==> src/rtl/ml_search_ctrl_pkg.sv <==
// Shared constants and types for the 4x4 QPSK ML search controller.
// ML_EARLY_EXIT_EN (optional) enables the early-exit threshold EXIT_THR.
package ml_search_ctrl_pkg;

    localparam int X_W   = 8;
    localparam int Y_W   = 64;
    localparam int R_W   = 128;
    localparam int MET_W = 10;
    localparam int NCAND = 1 << X_W;

    localparam logic [MET_W-1:0] MET_MAX  = {MET_W{1'b1}};
    localparam logic [MET_W-1:0] EXIT_THR = {MET_W{1'b0}};

    localparam logic [X_W:0]   CNT_LAST = {1'b0, {X_W{1'b1}}};
    localparam logic [X_W:0]   CNT_ONE  = {{X_W{1'b0}}, 1'b1};
    localparam logic [X_W-1:0] X_ONE    = {{(X_W-1){1'b0}}, 1'b1};

    typedef enum logic [1:0] {
        IDLE   = 2'd0,
        SEARCH = 2'd1,
        DRAIN  = 2'd2,
        DONE   = 2'd3
    } state_t;

    // True when the sweep counter points at the final candidate.
    function automatic logic is_last_cand(input logic [X_W:0] cnt);
        return (cnt == CNT_LAST);
    endfunction

endpackage

==> src/rtl/ml_search_ctrl_if.sv <==
// Handshake and metric-unit bus of the ML search controller.
// master: controller side; slave: producer/metric unit/consumer side.
interface ml_search_ctrl_if;

    logic                                      in_valid;
    logic                                      in_ready;
    logic [ml_search_ctrl_pkg::Y_W-1:0]        in_y;
    logic [ml_search_ctrl_pkg::R_W-1:0]        in_r;
    logic [ml_search_ctrl_pkg::X_W-1:0]        cal_x;
    logic [ml_search_ctrl_pkg::Y_W-1:0]        cal_y;
    logic [ml_search_ctrl_pkg::R_W-1:0]        cal_r;
    logic [ml_search_ctrl_pkg::MET_W-1:0]      cal_result;
    logic                                      out_valid;
    logic                                      out_ready;
    logic [ml_search_ctrl_pkg::X_W-1:0]        out_x;
    logic [ml_search_ctrl_pkg::MET_W-1:0]      out_metric;
    logic [ml_search_ctrl_pkg::X_W:0]          out_ncand;

    modport master (
        input  in_valid, in_y, in_r, cal_result, out_ready,
        output in_ready, cal_x, cal_y, cal_r, out_valid, out_x, out_metric, out_ncand
    );

    modport slave (
        output in_valid, in_y, in_r, cal_result, out_ready,
        input  in_ready, cal_x, cal_y, cal_r, out_valid, out_x, out_metric, out_ncand
    );

endinterface

==> src/rtl/ml_min_tracker.sv <==
// Running-minimum tracker: the first compared entry is always taken, later
// entries replace the best only when strictly smaller (ties keep lower index).
module ml_min_tracker
    import ml_search_ctrl_pkg::*;
(
    input  logic             clk,
    input  logic             rst_n,
    input  logic             clear,
    input  logic             valid,
    input  logic [MET_W-1:0] met,
    input  logic [X_W-1:0]   idx,
    output logic [MET_W-1:0] best_met,
    output logic [X_W-1:0]   best_idx,
    output logic [X_W:0]     count
);

    logic [MET_W-1:0] best_met_r;
    logic [X_W-1:0]   best_idx_r;
    logic [X_W:0]     count_r;
    logic             take_s;

    // Decide whether the presented entry becomes the new best.
    always_comb begin
        take_s = 1'b0;
        if (valid && ((count_r == {(X_W+1){1'b0}}) || (met < best_met_r))) begin
            take_s = 1'b1;
        end else begin
            take_s = 1'b0;
        end
    end

    // Best-so-far registers and compared-entry counter.
    always_ff @(posedge clk or negedge rst_n) begin
        if (!rst_n) begin
            best_met_r <= {MET_W{1'b0}};
            best_idx_r <= {X_W{1'b0}};
            count_r    <= {(X_W+1){1'b0}};
        end else if (clear) begin
            best_met_r <= {MET_W{1'b0}};
            best_idx_r <= {X_W{1'b0}};
            count_r    <= {(X_W+1){1'b0}};
        end else if (valid) begin
            if (take_s) begin
                best_met_r <= met;
                best_idx_r <= idx;
            end
            count_r <= count_r + CNT_ONE;
        end
    end

    assign best_met = best_met_r;
    assign best_idx = best_idx_r;
    assign count    = count_r;

endmodule

==> src/rtl/ml_search_ctrl.sv <==
// ML search controller: latches y/R, sweeps all candidates through the external
// combinational metric unit, tracks the minimum and returns the winner.
// Optional macro ML_EARLY_EXIT_EN: stop once a compared metric <= EXIT_THR.
module ml_search_ctrl
    import ml_search_ctrl_pkg::*;
(
    input  logic               clk,
    input  logic               rst_n,
    ml_search_ctrl_if.master   bus
);

    state_t           state_r;
    logic [X_W:0]     cnt_r;
    logic [X_W-1:0]   cal_x_r;
    logic [Y_W-1:0]   cal_y_r;
    logic [R_W-1:0]   cal_r_r;
    logic             in_ready_r;
    logic [MET_W-1:0] met_r;
    logic [X_W-1:0]   idx_r;
    logic             stg_vld_r;
    logic             out_valid_r;
    logic [X_W-1:0]   out_x_r;
    logic [MET_W-1:0] out_metric_r;
    logic [X_W:0]     out_ncand_r;

    logic             accept_s;
    logic             exit_s;
    logic [MET_W-1:0] best_met_s;
    logic [X_W-1:0]   best_idx_s;
    logic [X_W:0]     count_s;

    assign accept_s = bus.in_valid & in_ready_r;

`ifdef ML_EARLY_EXIT_EN
    assign exit_s = stg_vld_r & (met_r <= EXIT_THR);
`else
    assign exit_s = 1'b0;
`endif

    ml_min_tracker u_tracker (
        .clk      (clk),
        .rst_n    (rst_n),
        .clear    (accept_s),
        .valid    (stg_vld_r),
        .met      (met_r),
        .idx      (idx_r),
        .best_met (best_met_s),
        .best_idx (best_idx_s),
        .count    (count_s)
    );

    // Control FSM, sweep counter, operand latches, stage-1 pair and result registers.
    always_ff @(posedge clk or negedge rst_n) begin
        if (!rst_n) begin
            state_r      <= IDLE;
            cnt_r        <= {(X_W+1){1'b0}};
            cal_x_r      <= {X_W{1'b0}};
            cal_y_r      <= {Y_W{1'b0}};
            cal_r_r      <= {R_W{1'b0}};
            in_ready_r   <= 1'b1;
            met_r        <= {MET_W{1'b0}};
            idx_r        <= {X_W{1'b0}};
            stg_vld_r    <= 1'b0;
            out_valid_r  <= 1'b0;
            out_x_r      <= {X_W{1'b0}};
            out_metric_r <= {MET_W{1'b0}};
            out_ncand_r  <= {(X_W+1){1'b0}};
        end else begin
            case (state_r)
                IDLE: begin
                    in_ready_r <= 1'b1;
                    if (accept_s) begin
                        cal_y_r    <= bus.in_y;
                        cal_r_r    <= bus.in_r;
                        cnt_r      <= {(X_W+1){1'b0}};
                        cal_x_r    <= {X_W{1'b0}};
                        stg_vld_r  <= 1'b0;
                        in_ready_r <= 1'b0;
                        state_r    <= SEARCH;
                    end
                end
                SEARCH: begin
                    // Capture this cycle's metric; it is compared next cycle.
                    met_r <= bus.cal_result;
                    idx_r <= cnt_r[X_W-1:0];
                    cnt_r <= cnt_r + CNT_ONE;
                    if (exit_s) begin
                        // Early exit drops the entry being captured now.
                        stg_vld_r <= 1'b0;
                        cal_x_r   <= {X_W{1'b0}};
                        state_r   <= DONE;
                    end else if (is_last_cand(cnt_r)) begin
                        stg_vld_r <= 1'b1;
                        cal_x_r   <= {X_W{1'b0}};
                        state_r   <= DRAIN;
                    end else begin
                        stg_vld_r <= 1'b1;
                        cal_x_r   <= cnt_r[X_W-1:0] + X_ONE;
                    end
                end
                DRAIN: begin
                    // Final stage-1 entry is compared during this cycle.
                    stg_vld_r <= 1'b0;
                    state_r   <= DONE;
                end
                DONE: begin
                    if (!out_valid_r) begin
                        out_valid_r  <= 1'b1;
                        out_x_r      <= best_idx_s;
                        out_metric_r <= best_met_s;
                        out_ncand_r  <= count_s;
                    end else if (bus.out_ready) begin
                        out_valid_r <= 1'b0;
                        in_ready_r  <= 1'b1;
                        state_r     <= IDLE;
                    end
                end
                default: begin
                    stg_vld_r   <= 1'b0;
                    out_valid_r <= 1'b0;
                    cal_x_r     <= {X_W{1'b0}};
                    in_ready_r  <= 1'b1;
                    state_r     <= IDLE;
                end
            endcase
        end
    end

    assign bus.in_ready   = in_ready_r;
    assign bus.cal_x      = cal_x_r;
    assign bus.cal_y      = cal_y_r;
    assign bus.cal_r      = cal_r_r;
    assign bus.out_valid  = out_valid_r;
    assign bus.out_x      = out_x_r;
    assign bus.out_metric = out_metric_r;
    assign bus.out_ncand  = out_ncand_r;

endmodule

==> src/flat_wrapper.sv <==
// flat-port wrapper written by rule: the top's interface ports become plain ports
module ml_search_ctrl_flat import ml_search_ctrl_pkg::*;
  (clk, rst_n, bus_in_valid, bus_in_y, bus_in_r, bus_cal_result, bus_out_ready, bus_in_ready, bus_cal_x, bus_cal_y, bus_cal_r, bus_out_valid, bus_out_x, bus_out_metric, bus_out_ncand);
  ml_search_ctrl_if bus_i ();
  input  logic clk;
  input  logic rst_n;
  input wire logic [$bits(bus_i.in_valid)-1:0] bus_in_valid;
  input wire logic [$bits(bus_i.in_y)-1:0] bus_in_y;
  input wire logic [$bits(bus_i.in_r)-1:0] bus_in_r;
  input wire logic [$bits(bus_i.cal_result)-1:0] bus_cal_result;
  input wire logic [$bits(bus_i.out_ready)-1:0] bus_out_ready;
  output wire logic [$bits(bus_i.in_ready)-1:0] bus_in_ready;
  output wire logic [$bits(bus_i.cal_x)-1:0] bus_cal_x;
  output wire logic [$bits(bus_i.cal_y)-1:0] bus_cal_y;
  output wire logic [$bits(bus_i.cal_r)-1:0] bus_cal_r;
  output wire logic [$bits(bus_i.out_valid)-1:0] bus_out_valid;
  output wire logic [$bits(bus_i.out_x)-1:0] bus_out_x;
  output wire logic [$bits(bus_i.out_metric)-1:0] bus_out_metric;
  output wire logic [$bits(bus_i.out_ncand)-1:0] bus_out_ncand;
  assign bus_i.in_valid = bus_in_valid;
  assign bus_i.in_y = bus_in_y;
  assign bus_i.in_r = bus_in_r;
  assign bus_i.cal_result = bus_cal_result;
  assign bus_i.out_ready = bus_out_ready;
  assign bus_in_ready = bus_i.in_ready;
  assign bus_cal_x = bus_i.cal_x;
  assign bus_cal_y = bus_i.cal_y;
  assign bus_cal_r = bus_i.cal_r;
  assign bus_out_valid = bus_i.out_valid;
  assign bus_out_x = bus_i.out_x;
  assign bus_out_metric = bus_i.out_metric;
  assign bus_out_ncand = bus_i.out_ncand;
  ml_search_ctrl u_core (.clk(clk), .rst_n(rst_n), .bus(bus_i));
endmodule
==> config.mk <==
export PLATFORM = asap7
export DESIGN_NAME = ml_search_ctrl_flat
export DESIGN_NICKNAME = d
export VERILOG_FILES = /design/src/rtl/ml_search_ctrl_pkg.sv /design/src/rtl/ml_search_ctrl_if.sv /design/src/rtl/ml_min_tracker.sv /design/src/rtl/ml_search_ctrl.sv /design/src/flat_wrapper.sv
export SDC_FILE = /design/constraint.sdc
export NUM_CORES = 1
export LEC_CHECK = 0
export BUFFER_PORTS_ARGS = -buffer_cell BUFx2_ASAP7_75t_R
export CORE_ASPECT_RATIO = 1.2
export CORE_UTILIZATION = 54
export CORNER = TC
export CTS_BUF_LIST = BUFx4_ASAP7_75t_R BUFx8_ASAP7_75t_R
export DETAILED_ROUTE_END_ITERATION = 16
export GPL_ROUTABILITY_DRIVEN = 0
export HOLD_SLACK_MARGIN = 3.0
export MAX_ROUTING_LAYER = M5
export PLACE_DENSITY = 0.94
export REMOVE_ABC_BUFFERS = 1
export SETUP_SLACK_MARGIN = 15.0
export SLEW_MARGIN = 20
export SYNTH_ARGS = -nofsm -noshare
export SYNTH_HDL_FRONTEND = slang
export SYNTH_SLANG_ARGS = --single-unit
==> constraint.sdc <==
# times in ps, capacitances in fF
create_clock -name clk -period 360 [get_ports clk]
set_input_delay 72 -clock clk [delete_from_list [all_inputs] [get_ports clk]]
set_output_delay 72 -clock clk [all_outputs]
set_load 0.5 [all_outputs]
==> results by group, run 1 <==
Status
  – Status: finished, final reports clean

STA
  – Fmax: 3090 MHz
  – Pins Over Slew Limit: 0
  – Fin crit period: 324 ps
  – Endpoints failing setup: 0
  – Skew final: 8.55 ps
  – Max_slew headroom: 0.403
  – Period utilization: 0.899
  – Total negative slack: 0 ps
  – Final setup margin: 36.5 ps
  – Unrepaired setup endpoints after global routing: false
  – Worst-Margin Slew: 191 ps
  – Final hold violation count: 0

Routing
  – First DRT Iteration DRCs: 439
  – WL M4: 919 um
  – # DRC: 0
  – Vias per std cell: 6.68
  – Via count: 15300
  – WL/cell: 2.40 um
  – Final ANT Viol Nets: 0
  – Detailed Route WL: 5.51 mm
  – M3 wire len: 2.77 mm
  – DRT Pass-1 Iters: 6
  – M2 WL: 1.42 mm

CTS
  – # H-tree levels: 1
  – # hold bufs at CTS: 184
  – CTS tree: done
  – CTS buffer count: 31
  – Setup bufs post-CTS: 0
  – Worst skew pair latency: 104 ps
  – Root buffer cell: BUFx4
  – Num Clock Sinks: 278
  – Post_cts resized: 0
  – CTS max path bufs: 3
  – CTS clk-pin slew, worst paths: 16 ps

Worst setup path
  – Worst r2r dst: u_core.u_tracker.count[8]$_DFFE_PN0P_
  – Worst setup EP type: flop
  – Crit path kind: flop to flop
  – Worst flop-to-flop path startpoint: u_core.u_tracker.count[0]$_DFFE_PN0P_
  – Slowest stage delay, CP: 79 ps
  – CP endpoint: u_core.u_tracker.count[8]$_DFFE_PN0P_
  – R2R Setup Slk: 36 ps
  – Worst Path Arrival: 408 ps
  – Reg2reg path depth: 6
  – CP required: 445 ps
  – Worst setup path startpoint: u_core.u_tracker.count[0]$_DFFE_PN0P_
  – Critical path's most frequent cell: OR3x1
  – Slowest-stage cell, CP: DFFASRHQNx1
  – Critical Path, Cell by Cell: OR4x2, OR2x2, OR3x1, OR3x1, XOR2x2, AND2x4
  – CP Launch Type: flop
  – Worst-path maximum fanout: 6

Global routing
  – Grt ovf: 0
  – Pin count of the biggest net entering global routing: 119
  – Vias in the first global route: 14700
  – GRT Total Usage: 0.207
  – First-pass GRT wire length: 8.21 mm

Placement
  – Setup WS pre-CTS: 40.7 ps
  – PortBufs: 434
  – Post-DP Area: 226 um2
  – Hpwl dp: 3.45 mm

Cells and area
  – Most common cell after layout, fill and taps aside: BUFx2
  – Fin area: 249 um2
  – Commonest non-fill, non-tap cells in the layout: BUFx2 (638), DFFASRHQNx1 (278), TIEHIx1 (278), INVx1 (257), AO21x1 (227)
  – Final net count: 2334
  – Layout cell share with drive strength beyond 1: 0.445
  – Number of diodes: 0
  – Layout area overhead: 38.0%

Worst hold path
  – Hold Crit Class: primary input to flop

Logic synthesis
  – Post-synthesis register bit count: 278
  – Mapped Cells: 1226
  – Mean Syn Cell Area: 0.147 um2
  – Netlist Area Pre-Place: 181 um2
  – Synth cell types: 35
  – Seq/Total Area, Yosys: 0.583
  – Synth warn: 1

Die
  – Core Area: 328 um2
  – Die ar.: 412 um2
  – Die Y: 22.0 um
  – Die span in x: 18.7 um
  – Site row count: 73
  – Top-Level Pins: 435
  – Initial Utilization: 0.551

Power and ir drop
  – Pwr Density: 16800 mW/mm2
  – P_leak: 180 nW
  – Maximum vdd drop: 8.78 mV

Run
  – Max cap viols: 0
## metal layers
layer  share of wire  track usage  vias to the layer above
M1                 -            -                     5322
M2              0.26        0.310                     7870
M3              0.50        0.340                     1773
M4              0.17       0.0610                      356
M5             0.071       0.0685                        0
M6                 0            -                        0
M7                 0            -                        -
## cell families after synthesis
logic type                 count (synthesis)  share of synthesized area
other                                      1                   0.000242
DFF                                      278                      0.583
and+or+nand+nor                          292                      0.142
AOI/OAI and AO/OA                        317                      0.175
buffers and inverters                    333                     0.0947
adders and majority gates                  1                   0.000726
xor gates and xnor gates                   4                    0.00371
## worst max-delay path: cells and delay by family (launching register included)
kind          cells  cell delay, ps
xor+xnor          1              37
flops             1              79
simple gates      5             188
## how the worst min path moves through the flow
stage / startpoint / endpoint / cells past startpoint
6_report: bus_in_r[44] / u_core.bus.cal_r[44]$_DFFE_PN0P_ / 3
2_1_floorplan: rst_n / u_core.bus.in_ready$_DFFE_PN1P_ / 0
4_1_cts: bus_in_r[44] / u_core.bus.cal_r[44]$_DFFE_PN0P_ / 3
3_5_place_dp: u_core.cnt_r[8]$_DFFE_PN0P_ / u_core.cnt_r[8]$_DFFE_PN0P_ / 1
5_1_grt: bus_in_r[82] / u_core.bus.cal_r[82]$_DFFE_PN0P_ / 3
3_3_place_gp: u_core.cnt_r[8]$_DFFE_PN0P_ / u_core.cnt_r[8]$_DFFE_PN0P_ / 1
## sequential cells by signal (all words and copies together), names as in the netlist, 2 cells and up
register	cells
u_core.bus.cal_r	128
u_core.bus.cal_x	7
u_core.bus.cal_y	64
u_core.bus.out_metric	10
u_core.bus.out_ncand	9
u_core.bus.out_x	8
u_core.cnt_r	2
u_core.idx_r	8
u_core.met_r	10
u_core.state_r	2
u_core.u_tracker.best_idx	8
u_core.u_tracker.best_met	10
u_core.u_tracker.count	9
## cells in the mapped netlist, drive strengths merged
master / count / share of area
AO22: 5 / 0.0037
AND2: 196 / 0.095
AO31: 1 / 0.0013
AO221: 5 / 0.0040
AOI21: 34 / 0.022
NAND2: 14 / 0.0068
OR2: 6 / 0.0029
AO21: 228 / 0.11
AOI211: 5 / 0.0048
NOR2: 10 / 0.0048
MAJ: 1 / 0.00073
OA222: 1 / 0.00097
AOI221: 9 / 0.010
BUF: 75 / 0.032
OAI21: 4 / 0.0026
XOR2: 2 / 0.0018
AND3: 41 / 0.020
AO222: 1 / 0.00097
TIEHI: 1 / 0.00024
DFFASRHQN: 278 / 0.58
OA21: 22 / 0.012
XNOR2: 2 / 0.0019
INV: 258 / 0.063
OR3: 17 / 0.0082
OR4: 6 / 0.0035
OA211: 2 / 0.0013
AND4: 2 / 0.0011
## final cells by class
cell class,count,area (um2)
tap,146,4.26
tie,278,12.2
timing repair buffer,667,50.4
clock buffer,49,7.48
inverter,258,11.3
fill,1152,78.5
sequential,278,105
multi-input combinational,614,58.1
clock inverter,3,0.190
## per-stage QoR
step	std cells	utilization	power, W	hold slack [ps]
5_1_grt	2293	0.760	0.00432	2.64
3_5_place_dp	2034	0.690	0.00339	58.1
6_report	2293	0.760	0.00420	9.35
4_1_cts	2270	0.754	0.00412	3.00
3_3_place_gp	2034	0.690	0.00334	56.1
2_1_floorplan	1428	-	0.00277	45.3
## report_power, final
| part | total [W] | switching (W) | internal (W) |
|---|---|---|---|
| registers | 0.00165 | 0.000200 | 0.00145 |
| logic | 0.00184 | 0.000931 | 0.000909 |
| clock network | 0.000708 | 0.000316 | 0.000392 |
(Power assumes the default switching activity.)
==> run 2, diff against run 1 <==
--- a/config.mk
+++ b/config.mk
@@ -15,6 +15,7 @@
 export HOLD_SLACK_MARGIN = 3.0
 export MAX_ROUTING_LAYER = M5
 export PLACE_DENSITY = 0.94
+export RECOVER_POWER = 50
 export REMOVE_ABC_BUFFERS = 1
 export SETUP_SLACK_MARGIN = 15.0
 export SLEW_MARGIN = 20
==> run 2 against run 1 <==
Effect of this change:
- clock power barely moved
- critical path type unchanged
- first-iteration DRC count rose by 3.4%
- via count rose by 0.50%
- flip-flop and latch count did not move
- sequential share of layout area rose by 0.16 points
- utilization fell by 0.28 points
- fmax rose by 0.18%
- register-to-register slack barely moved
- clock skew fell by 0.086 ps
==> results by group, run 2 (same netlist as run 1, synthesis figures left out) <==
Status
  – Status: finished, final reports clean (unchanged)

Global routing
  – GRT Total Usage: 0.207 (unchanged)
  – M4 Track Usage GR: 0.0610 (unchanged)
  – Most Crowded Layer GR: M3 (unchanged)
  – Grt ovf: 0 (unchanged)
  – Grt M3 use: 0.340 (unchanged)
  – M2 Resource Use GR: 0.310 (unchanged)
  – Pin count of the biggest net entering global routing: 119 (unchanged)
  – First-pass GRT wire length: 8.21 mm (unchanged)
  – Vias in the first global route: 14700 (unchanged)

STA
  – Fin crit period: 323 ps (was 324 ps)
  – Period utilization: 0.897 (was 0.899)
  – Max_slew headroom: 0.313 (was 0.403)
  – Final setup margin: 37.1 ps (was 36.5 ps)
  – Hold Slack: 9.37 ps (was 9.35 ps)
  – Unrepaired setup endpoints after global routing: false (unchanged)
  – Fmax: 3100 MHz (was 3090 MHz)
  – Endpoints failing setup: 0 (unchanged)
  – Total negative slack: 0 ps (unchanged)
  – Skew final: 8.46 ps (was 8.55 ps)
  – Worst-Margin Slew: 220 ps (was 191 ps)
  – Final hold violation count: 0 (unchanged)
  – Pins Over Slew Limit: 0 (unchanged)

Cells and area
  – Most common cell after layout, fill and taps aside: BUFx2 (unchanged)
  – Commonest non-fill, non-tap cells in the layout: BUFx2 (651), DFFASRHQNx1 (278), TIEHIx1 (278), INVx1 (258), AO21x1 (227) (was BUFx2 (638), DFFASRHQNx1 (278), TIEHIx1 (278), INVx1 (257), AO21x1 (227))
  – Max reg flops: 128 (unchanged)
  – Layout cell share with drive strength beyond 1: 0.444 (was 0.445)
  – Post-Layout Cell Count: 2293 (unchanged)
  – Number of diodes: 0 (unchanged)
  – Final net count: 2334 (unchanged)
  – Layout area overhead: 37.5% (was 38.0%)

Worst setup path
  – Worst-path maximum fanout: 13 (was 6)
  – Worst setup EP type: flop (unchanged)
  – Worst flop-to-flop path startpoint: u_core.u_tracker.count[0]$_DFFE_PN0P_ (unchanged)
  – CP Launch Type: flop (unchanged)
  – Worst Path Arrival: 408 ps (about the same)
  – CP required: 445 ps (about the same)
  – Reg2reg path depth: 6 (unchanged)
  – Crit path kind: flop to flop (unchanged)
  – Worst r2r dst: u_core.u_tracker.best_met[6]$_DFFE_PN0P_ (was u_core.u_tracker.count[8]$_DFFE_PN0P_)
  – R2R Setup Slk: 37 ps (was 36 ps)

Power and ir drop
  – Maximum vdd drop: 8.72 mV (was 8.78 mV)
  – Tot Pwr: 0.00420 W (about the same)
  – Pwr Density: 16900 mW/mm2 (was 16800 mW/mm2)
  – P_leak: 178 nW (was 180 nW)

CTS
  – Worst skew pair latency: 104 ps (about the same)
  – CTS clk-pin slew, worst paths: 16 ps (about the same)
  – Num Clock Sinks: 278 (unchanged)
  – Root buffer cell: BUFx4 (unchanged)
  – CTS tree: done (unchanged)
  – # H-tree levels: 1 (unchanged)
  – CTS max path bufs: 3 (unchanged)
  – CTS buffer count: 31 (unchanged)
  – Setup bufs post-CTS: 0 (unchanged)

Routing
  – Via count: 15400 (was 15300)
  – WL/cell: 2.41 um (was 2.40 um)
  – First DRT Iteration DRCs: 454 (was 439)
  – DRT Pass-1 Iters: 4 (was 6)
  – Final ANT Viol Nets: 0 (unchanged)
  – Vias per std cell: 6.71 (was 6.68)
  – Detailed Route WL: 5.52 mm (was 5.51 mm)
  – # DRC: 0 (unchanged)

Run
  – Max cap viols: 0 (unchanged)

Placement
  – Hpwl dp: 3.45 mm (unchanged)
  – Setup WS pre-CTS: 40.7 ps (unchanged)
  – Placed Cells incl. Taps: 2034 (unchanged)
  – PortBufs: 434 (unchanged)

Die
  – Die Y: 22.0 um (unchanged)
  – Die ar.: 412 um2 (unchanged)
  – Initial Utilization: 0.551 (unchanged)
  – Site row count: 73 (unchanged)
  – Core Area: 328 um2 (unchanged)
  – Die span in x: 18.7 um (unchanged)
  – Top-Level Pins: 435 (unchanged)

Worst hold path
  – Hold Path Stages: 3 (unchanged)
  – Hold Crit Class: primary input to flop (unchanged)
  – Worst hold start: bus_in_r[44] (unchanged)
  – Hold path endpoint: u_core.bus.cal_r[44]$_DFFE_PN0P_ (unchanged)
[run 2: cell types whose count changed in the layout (fill, tap and decap cells not counted), moves of 2 or more]
cell | before | now
BUFx3 | 18 | 11
BUFx6f | 6 | 3
BUFx2 | 638 | 651
BUFx16f | 2 | 0
[run 2: worst max path at each step]
| stage | start | to | slack [ps] |
|---|---|---|---|
| 3_5_place_dp | u_core.u_tracker.count[0]$_DFFE_PN0P_ | u_core.u_tracker.best_met[6]$_DFFE_PN0P_ | 41 |
| 5_1_grt | u_core.u_tracker.count[0]$_DFFE_PN0P_ | u_core.u_tracker.best_met[5]$_DFFE_PN0P_ | 28 |
| 6_report | u_core.u_tracker.count[0]$_DFFE_PN0P_ | u_core.u_tracker.best_met[6]$_DFFE_PN0P_ | 37 |
| 2_1_floorplan | u_core.state_r[1]$_DFFE_PN0P_ | u_core.bus.cal_x[6]$_DFFE_PN0P_ | -412 |
| 4_1_cts | u_core.u_tracker.best_met[8]$_DFFE_PN0P_ | u_core.u_tracker.best_met[9]$_DFFE_PN0P_ | 38 |
| 3_3_place_gp | u_core.u_tracker.count[0]$_DFFE_PN0P_ | u_core.u_tracker.best_met[6]$_DFFE_PN0P_ | 50 |
[run 2: through the flow]
stage | cell area [um2] | utilization
global placement | 226 | 0.690
CTS | 247 | 0.754
detailed placement | 226 | 0.690
finish | 248 | 0.758
floorplan | 187 | -
global route | 248 | 0.758
[run 2: power breakdown]
group | switching [W] | total, W | leakage, nW | internal [W]
Sequential | 0.000200 | 0.00165 | 46.6 | 0.00145
Combinational | 0.000932 | 0.00184 | 122 | 0.000905
Clock | 0.000318 | 0.000710 | 10.1 | 0.000392
[run 2: worst max-delay path, stage by stage, from the launching register on]
cell and delay (ps):
DFFASRHQNx1 79, AND3x1 28, AND4x1 23, NOR2x1 15, AND3x1 47, AO21x1 72, AO21x2 40
[run 2: final cells by class]
type	instances	area [um2]
clock buffer	49	7.48
clock inverter	3	0.190
fill	1162	79.5
inverter	258	11.3
multi-input combinational	614	58.1
sequential	278	105
tap	146	4.26
tie	278	12.2
timing repair buffer	667	49.5
[run 2: timing repair]
item | 4_1_cts | 5_1_grt
endpoints found under the hold margin | 237 | 21
gates resized for setup | 0 | 0
hold buffers | 184 | 21
[run 2: metal layers]
metal  vias up  routed length [um]  share of wire
M1        5322                   -              -
M3        1781                2790           0.50
M2        7937                1420           0.26
M7           -                   0              0
M6           0                   0              0
M4         357                 924           0.17
M5           0                 390          0.071
==> run 3, diff against run 2 <==
--- a/config.mk
+++ b/config.mk
@@ -5,16 +5,17 @@
 export SDC_FILE = /design/constraint.sdc
 export NUM_CORES = 1
 export LEC_CHECK = 0
+export ABC_AREA = 1
 export BUFFER_PORTS_ARGS = -buffer_cell BUFx2_ASAP7_75t_R
 export CORE_ASPECT_RATIO = 1.2
-export CORE_UTILIZATION = 54
+export CORE_UTILIZATION = 40
 export CORNER = TC
 export CTS_BUF_LIST = BUFx4_ASAP7_75t_R BUFx8_ASAP7_75t_R
 export DETAILED_ROUTE_END_ITERATION = 16
 export GPL_ROUTABILITY_DRIVEN = 0
 export HOLD_SLACK_MARGIN = 3.0
 export MAX_ROUTING_LAYER = M5
-export PLACE_DENSITY = 0.94
+export PLACE_DENSITY = 0.75
 export RECOVER_POWER = 50
 export REMOVE_ABC_BUFFERS = 1
 export SETUP_SLACK_MARGIN = 15.0
==> run 3 against run 2 <==
Effect of this change:
- the flow now finishes with violations (slew limit)
- worst setup slack got worse by 16 ps
- power up 2.3%
- first-iteration DRC count decreased by 18%
- synthesized area is 6.0% higher
- sequential power shrank 5%
==> results by group, run 3 <==
Status
  – Status: finished, violations left (was finished, final reports clean)
  – Failing checks: slew limit

Global routing
  – Vias in the first global route: 13900 (was 14700)
  – GRT Total Usage: 0.128 (was 0.207)
  – First-pass GRT wire length: 7.22 mm (was 8.21 mm)
  – Grt ovf: 0 (unchanged)
  – Pin count of the biggest net entering global routing: 109 (was 119)

STA
  – Pins Over Slew Limit: 77 (was 0)
  – Period utilization: 0.942 (was 0.897)
  – Final hold violation count: 0 (unchanged)
  – Max_slew headroom: -0.149 (was 0.313)
  – Fmax: 2950 MHz (was 3100 MHz)
  – Total negative slack: 0 ps (unchanged)
  – Unrepaired setup endpoints after global routing: false (unchanged)
  – Skew final: 5.52 ps (was 8.46 ps)
  – Worst-Margin Slew: 368 ps (was 220 ps)
  – Endpoints failing setup: 0 (unchanged)
  – Fin crit period: 339 ps (was 323 ps)

CTS
  – Root buffer cell: BUFx8 (was BUFx4)
  – Num Clock Sinks: 278 (unchanged)
  – Worst skew pair latency: 82 ps (was 104 ps)
  – # H-tree levels: 2 (was 1)
  – CTS tree: done (unchanged)
  – CTS buffer count: 35 (was 31)
  – CTS max path bufs: 3 (unchanged)
  – CTS clk-pin slew, worst paths: 15 ps (was 16 ps)

Worst setup path
  – Slowest-stage cell, CP: DFFASRHQNx1 (unchanged)
  – Worst Path Buf+Inv: 2 (was 0)
  – Critical Path, Cell by Cell: NAND2x1, INVx4, BUFx10, AND3x1, AO21x1 (was AND3x1, AND4x1, NOR2x1, AND3x1, AO21x1, AO21x2)
  – Worst Path Arrival: 400 ps (was 408 ps)
  – CP top delay family: simple AND/OR/NAND/NOR gates (unchanged)
  – R2R Setup Slk: 21 ps (was 37 ps)
  – Worst setup EP type: flop (unchanged)
  – CP Launch Type: flop (unchanged)
  – Worst flop-to-flop path startpoint: u_core.state_r[0]$_DFFE_PN0P_ (was u_core.u_tracker.count[0]$_DFFE_PN0P_)
  – Crit path kind: flop to flop (unchanged)
  – Worst r2r dst: u_core.bus.cal_y[12]$_DFFE_PN0P_ (was u_core.u_tracker.best_met[6]$_DFFE_PN0P_)
  – Reg2reg path depth: 5 (was 6)
  – CP required: 421 ps (was 445 ps)
  – Worst-path maximum fanout: 108 (was 13)
  – Slowest stage delay, CP: 75 ps (was 79 ps)

Logic synthesis
  – Synth top area share: 0.550 (was 0.583)
  – Mean Syn Cell Area: 0.142 um2 (was 0.147 um2)
  – Ys async rst share: 1.00 (unchanged)
  – Synth cell types: 32 (was 35)
  – Synth warn: 1 (unchanged)
  – Post-synthesis register bit count: 278 (unchanged)
  – Synth top area cells: DFFASRHQNx1 (55%), AO21x1 (11%), AND3x1 (9.2%), INVx1 (6.4%), NOR2x1 (4.0%) (was DFFASRHQNx1 (58%), AO21x1 (11%), AND2x2 (9.4%), INVx1 (6.2%), BUFx2 (2.5%))
  – Prevailing post-synth register cell: DFFASRHQNx1 (unchanged)
  – Seq/Total Area, Yosys: 0.550 (was 0.583)
  – Top cells by count, synth: DFFASRHQNx1 (278), INVx1 (278), AO21x1 (249), AND3x1 (201), NOR2x1 (87) (was DFFASRHQNx1 (278), INVx1 (257), AO21x1 (227), AND2x2 (195), BUFx2 (62))
  – Area leader, netlist: DFFASRHQNx1 (unchanged)
  – Mapped Cells: 1352 (was 1226)
  – Netlist Area Pre-Place: 191 um2 (was 181 um2)

Die
  – Die span in x: 22.0 um (was 18.7 um)
  – Die Y: 26.0 um (was 22.0 um)
  – Top-Level Pins: 435 (unchanged)
  – Die ar.: 570 um2 (was 412 um2)
  – Site row count: 88 (was 73)
  – Initial Utilization: 0.404 (was 0.551)
  – Core Area: 473 um2 (was 328 um2)

Routing
  – First DRT Iteration DRCs: 371 (was 454)
  – Vias per std cell: 6.48 (was 6.71)
  – WL/cell: 2.10 um (was 2.41 um)
  – Detailed Route WL: 4.69 mm (was 5.52 mm)
  – DRT Pass-1 Iters: 4 (unchanged)
  – Via count: 14500 (was 15400)
  – Final ANT Viol Nets: 0 (unchanged)
  – # DRC: 0 (unchanged)

Cells and area
  – Layout cell share with drive strength beyond 1: 0.275 (was 0.444)
  – Layout area overhead: 27.7% (was 37.5%)
  – Fin area: 244 um2 (was 248 um2)
  – Max reg flops: 128 (unchanged)
  – Number of diodes: 0 (unchanged)
  – Most common cell after layout, fill and taps aside: BUFx2 (unchanged)
  – Final net count: 2246 (was 2334)
  – Commonest non-fill, non-tap cells in the layout: BUFx2 (449), DFFASRHQNx1 (278), TIEHIx1 (278), INVx1 (277), AO21x1 (249) (was BUFx2 (651), DFFASRHQNx1 (278), TIEHIx1 (278), INVx1 (258), AO21x1 (227))

Placement
  – PortBufs: 434 (unchanged)
  – Hpwl dp: 3.58 mm (was 3.45 mm)
  – Post-DP Area: 237 um2 (was 226 um2)

Run
  – Max cap viols: 0 (unchanged)

Power and ir drop
  – Pwr Density: 17600 mW/mm2 (was 16900 mW/mm2)
  – P_leak: 160 nW (was 178 nW)
  – Maximum vdd drop: 5.63 mV (was 8.72 mV)

Worst hold path
  – Hold Crit Class: primary input to flop (unchanged)
  – Hold path endpoint: u_core.met_r[4]$_DFFE_PN0P_ (was u_core.bus.cal_r[44]$_DFFE_PN0P_)
  – Worst hold start: bus_cal_result[4] (was bus_in_r[44])
  – Hold Path Stages: 2 (was 3)
run 3: logic make-up after synthesis:
logic type             count (synthesis)  synth area share
XOR/XNOR                              15            0.0131
flip-flops                           278             0.550
other                                  1          0.000228
buffers and inverters                379             0.104
AO/OA/AOI/OAI                        304             0.147
AND/OR/NAND/NOR                      375             0.185
run 3: worst max-delay path by stage:
stage          slack (ps)                          start                                        to  cells past startpoint
2_1_floorplan        -868                   bus_in_valid  u_core.u_tracker.best_idx[6]$_DFFE_PN0P_                      6
3_3_place_gp           58                   bus_in_valid          u_core.bus.cal_r[31]$_DFFE_PN0P_                      7
3_5_place_dp           51    u_core.met_r[7]$_DFFE_PN0P_  u_core.u_tracker.best_met[8]$_DFFE_PN0P_                      9
4_1_cts                50    u_core.met_r[7]$_DFFE_PN0P_  u_core.u_tracker.best_met[8]$_DFFE_PN0P_                      9
5_1_grt                26  u_core.state_r[0]$_DFFE_PN0P_          u_core.bus.cal_y[12]$_DFFE_PN0P_                      5
6_report               21  u_core.state_r[0]$_DFFE_PN0P_          u_core.bus.cal_y[12]$_DFFE_PN0P_                      5
run 3: final cells by class:
cell class | count | area [um2]
fill | 2374 | 229
sequential | 278 | 105
multi-input combinational | 694 | 66.0
timing repair buffer | 467 | 34.9
inverter | 286 | 12.7
tie | 278 | 12.2
clock buffer | 45 | 7.44
tap | 176 | 5.13
clock inverter | 9 | 0.656
run 3: power by group:
| group | internal, W | switching (W) |
|---|---|---|
| Sequential | 0.00138 | 0.000193 |
| Combinational | 0.000903 | 0.00109 |
| Clock | 0.000404 | 0.000325 |
| Total | 0.00268 | 0.00161 |
run 3: per-stage QoR:
stage	setup slack, ps	hold WS (ps)	std cells	util	power (W)
finish	21.0	11.8	2233	0.516	0.00429
global placement	57.8	58.2	2178	0.500	0.00355
floorplan	-868	45.3	1536	-	0.00285
detailed placement	51.1	58.9	2178	0.500	0.00358
CTS	49.9	7.44	2233	0.517	0.00431
global route	25.6	4.82	2233	0.516	0.00446
run 3: per-layer routing:
layer  share of wire  global-route usage  wire length [um]
M7                 0                   -                 0
M6                 0                   -                 0
M5             0.057              0.0316               268
M4              0.16              0.0643               768
M3              0.45               0.188              2130
M2              0.33               0.203              1530
run 3: timing repair:
| action | in CTS | in global routing |
|---|---|---|
| hold endpoints to repair | 4 | 0 |
| hold buffers | 1 | 0 |
| resized for setup | 0 | 0 |
| setup buffers | 0 | 0 |
run 3: worst register-to-register path, stage delays in order, from the launching register on:
cell	delay (ps)
DFFASRHQNx1	75
NAND2x1	28
INVx4	23
BUFx10	36
AND3x1	139
AO21x1	17
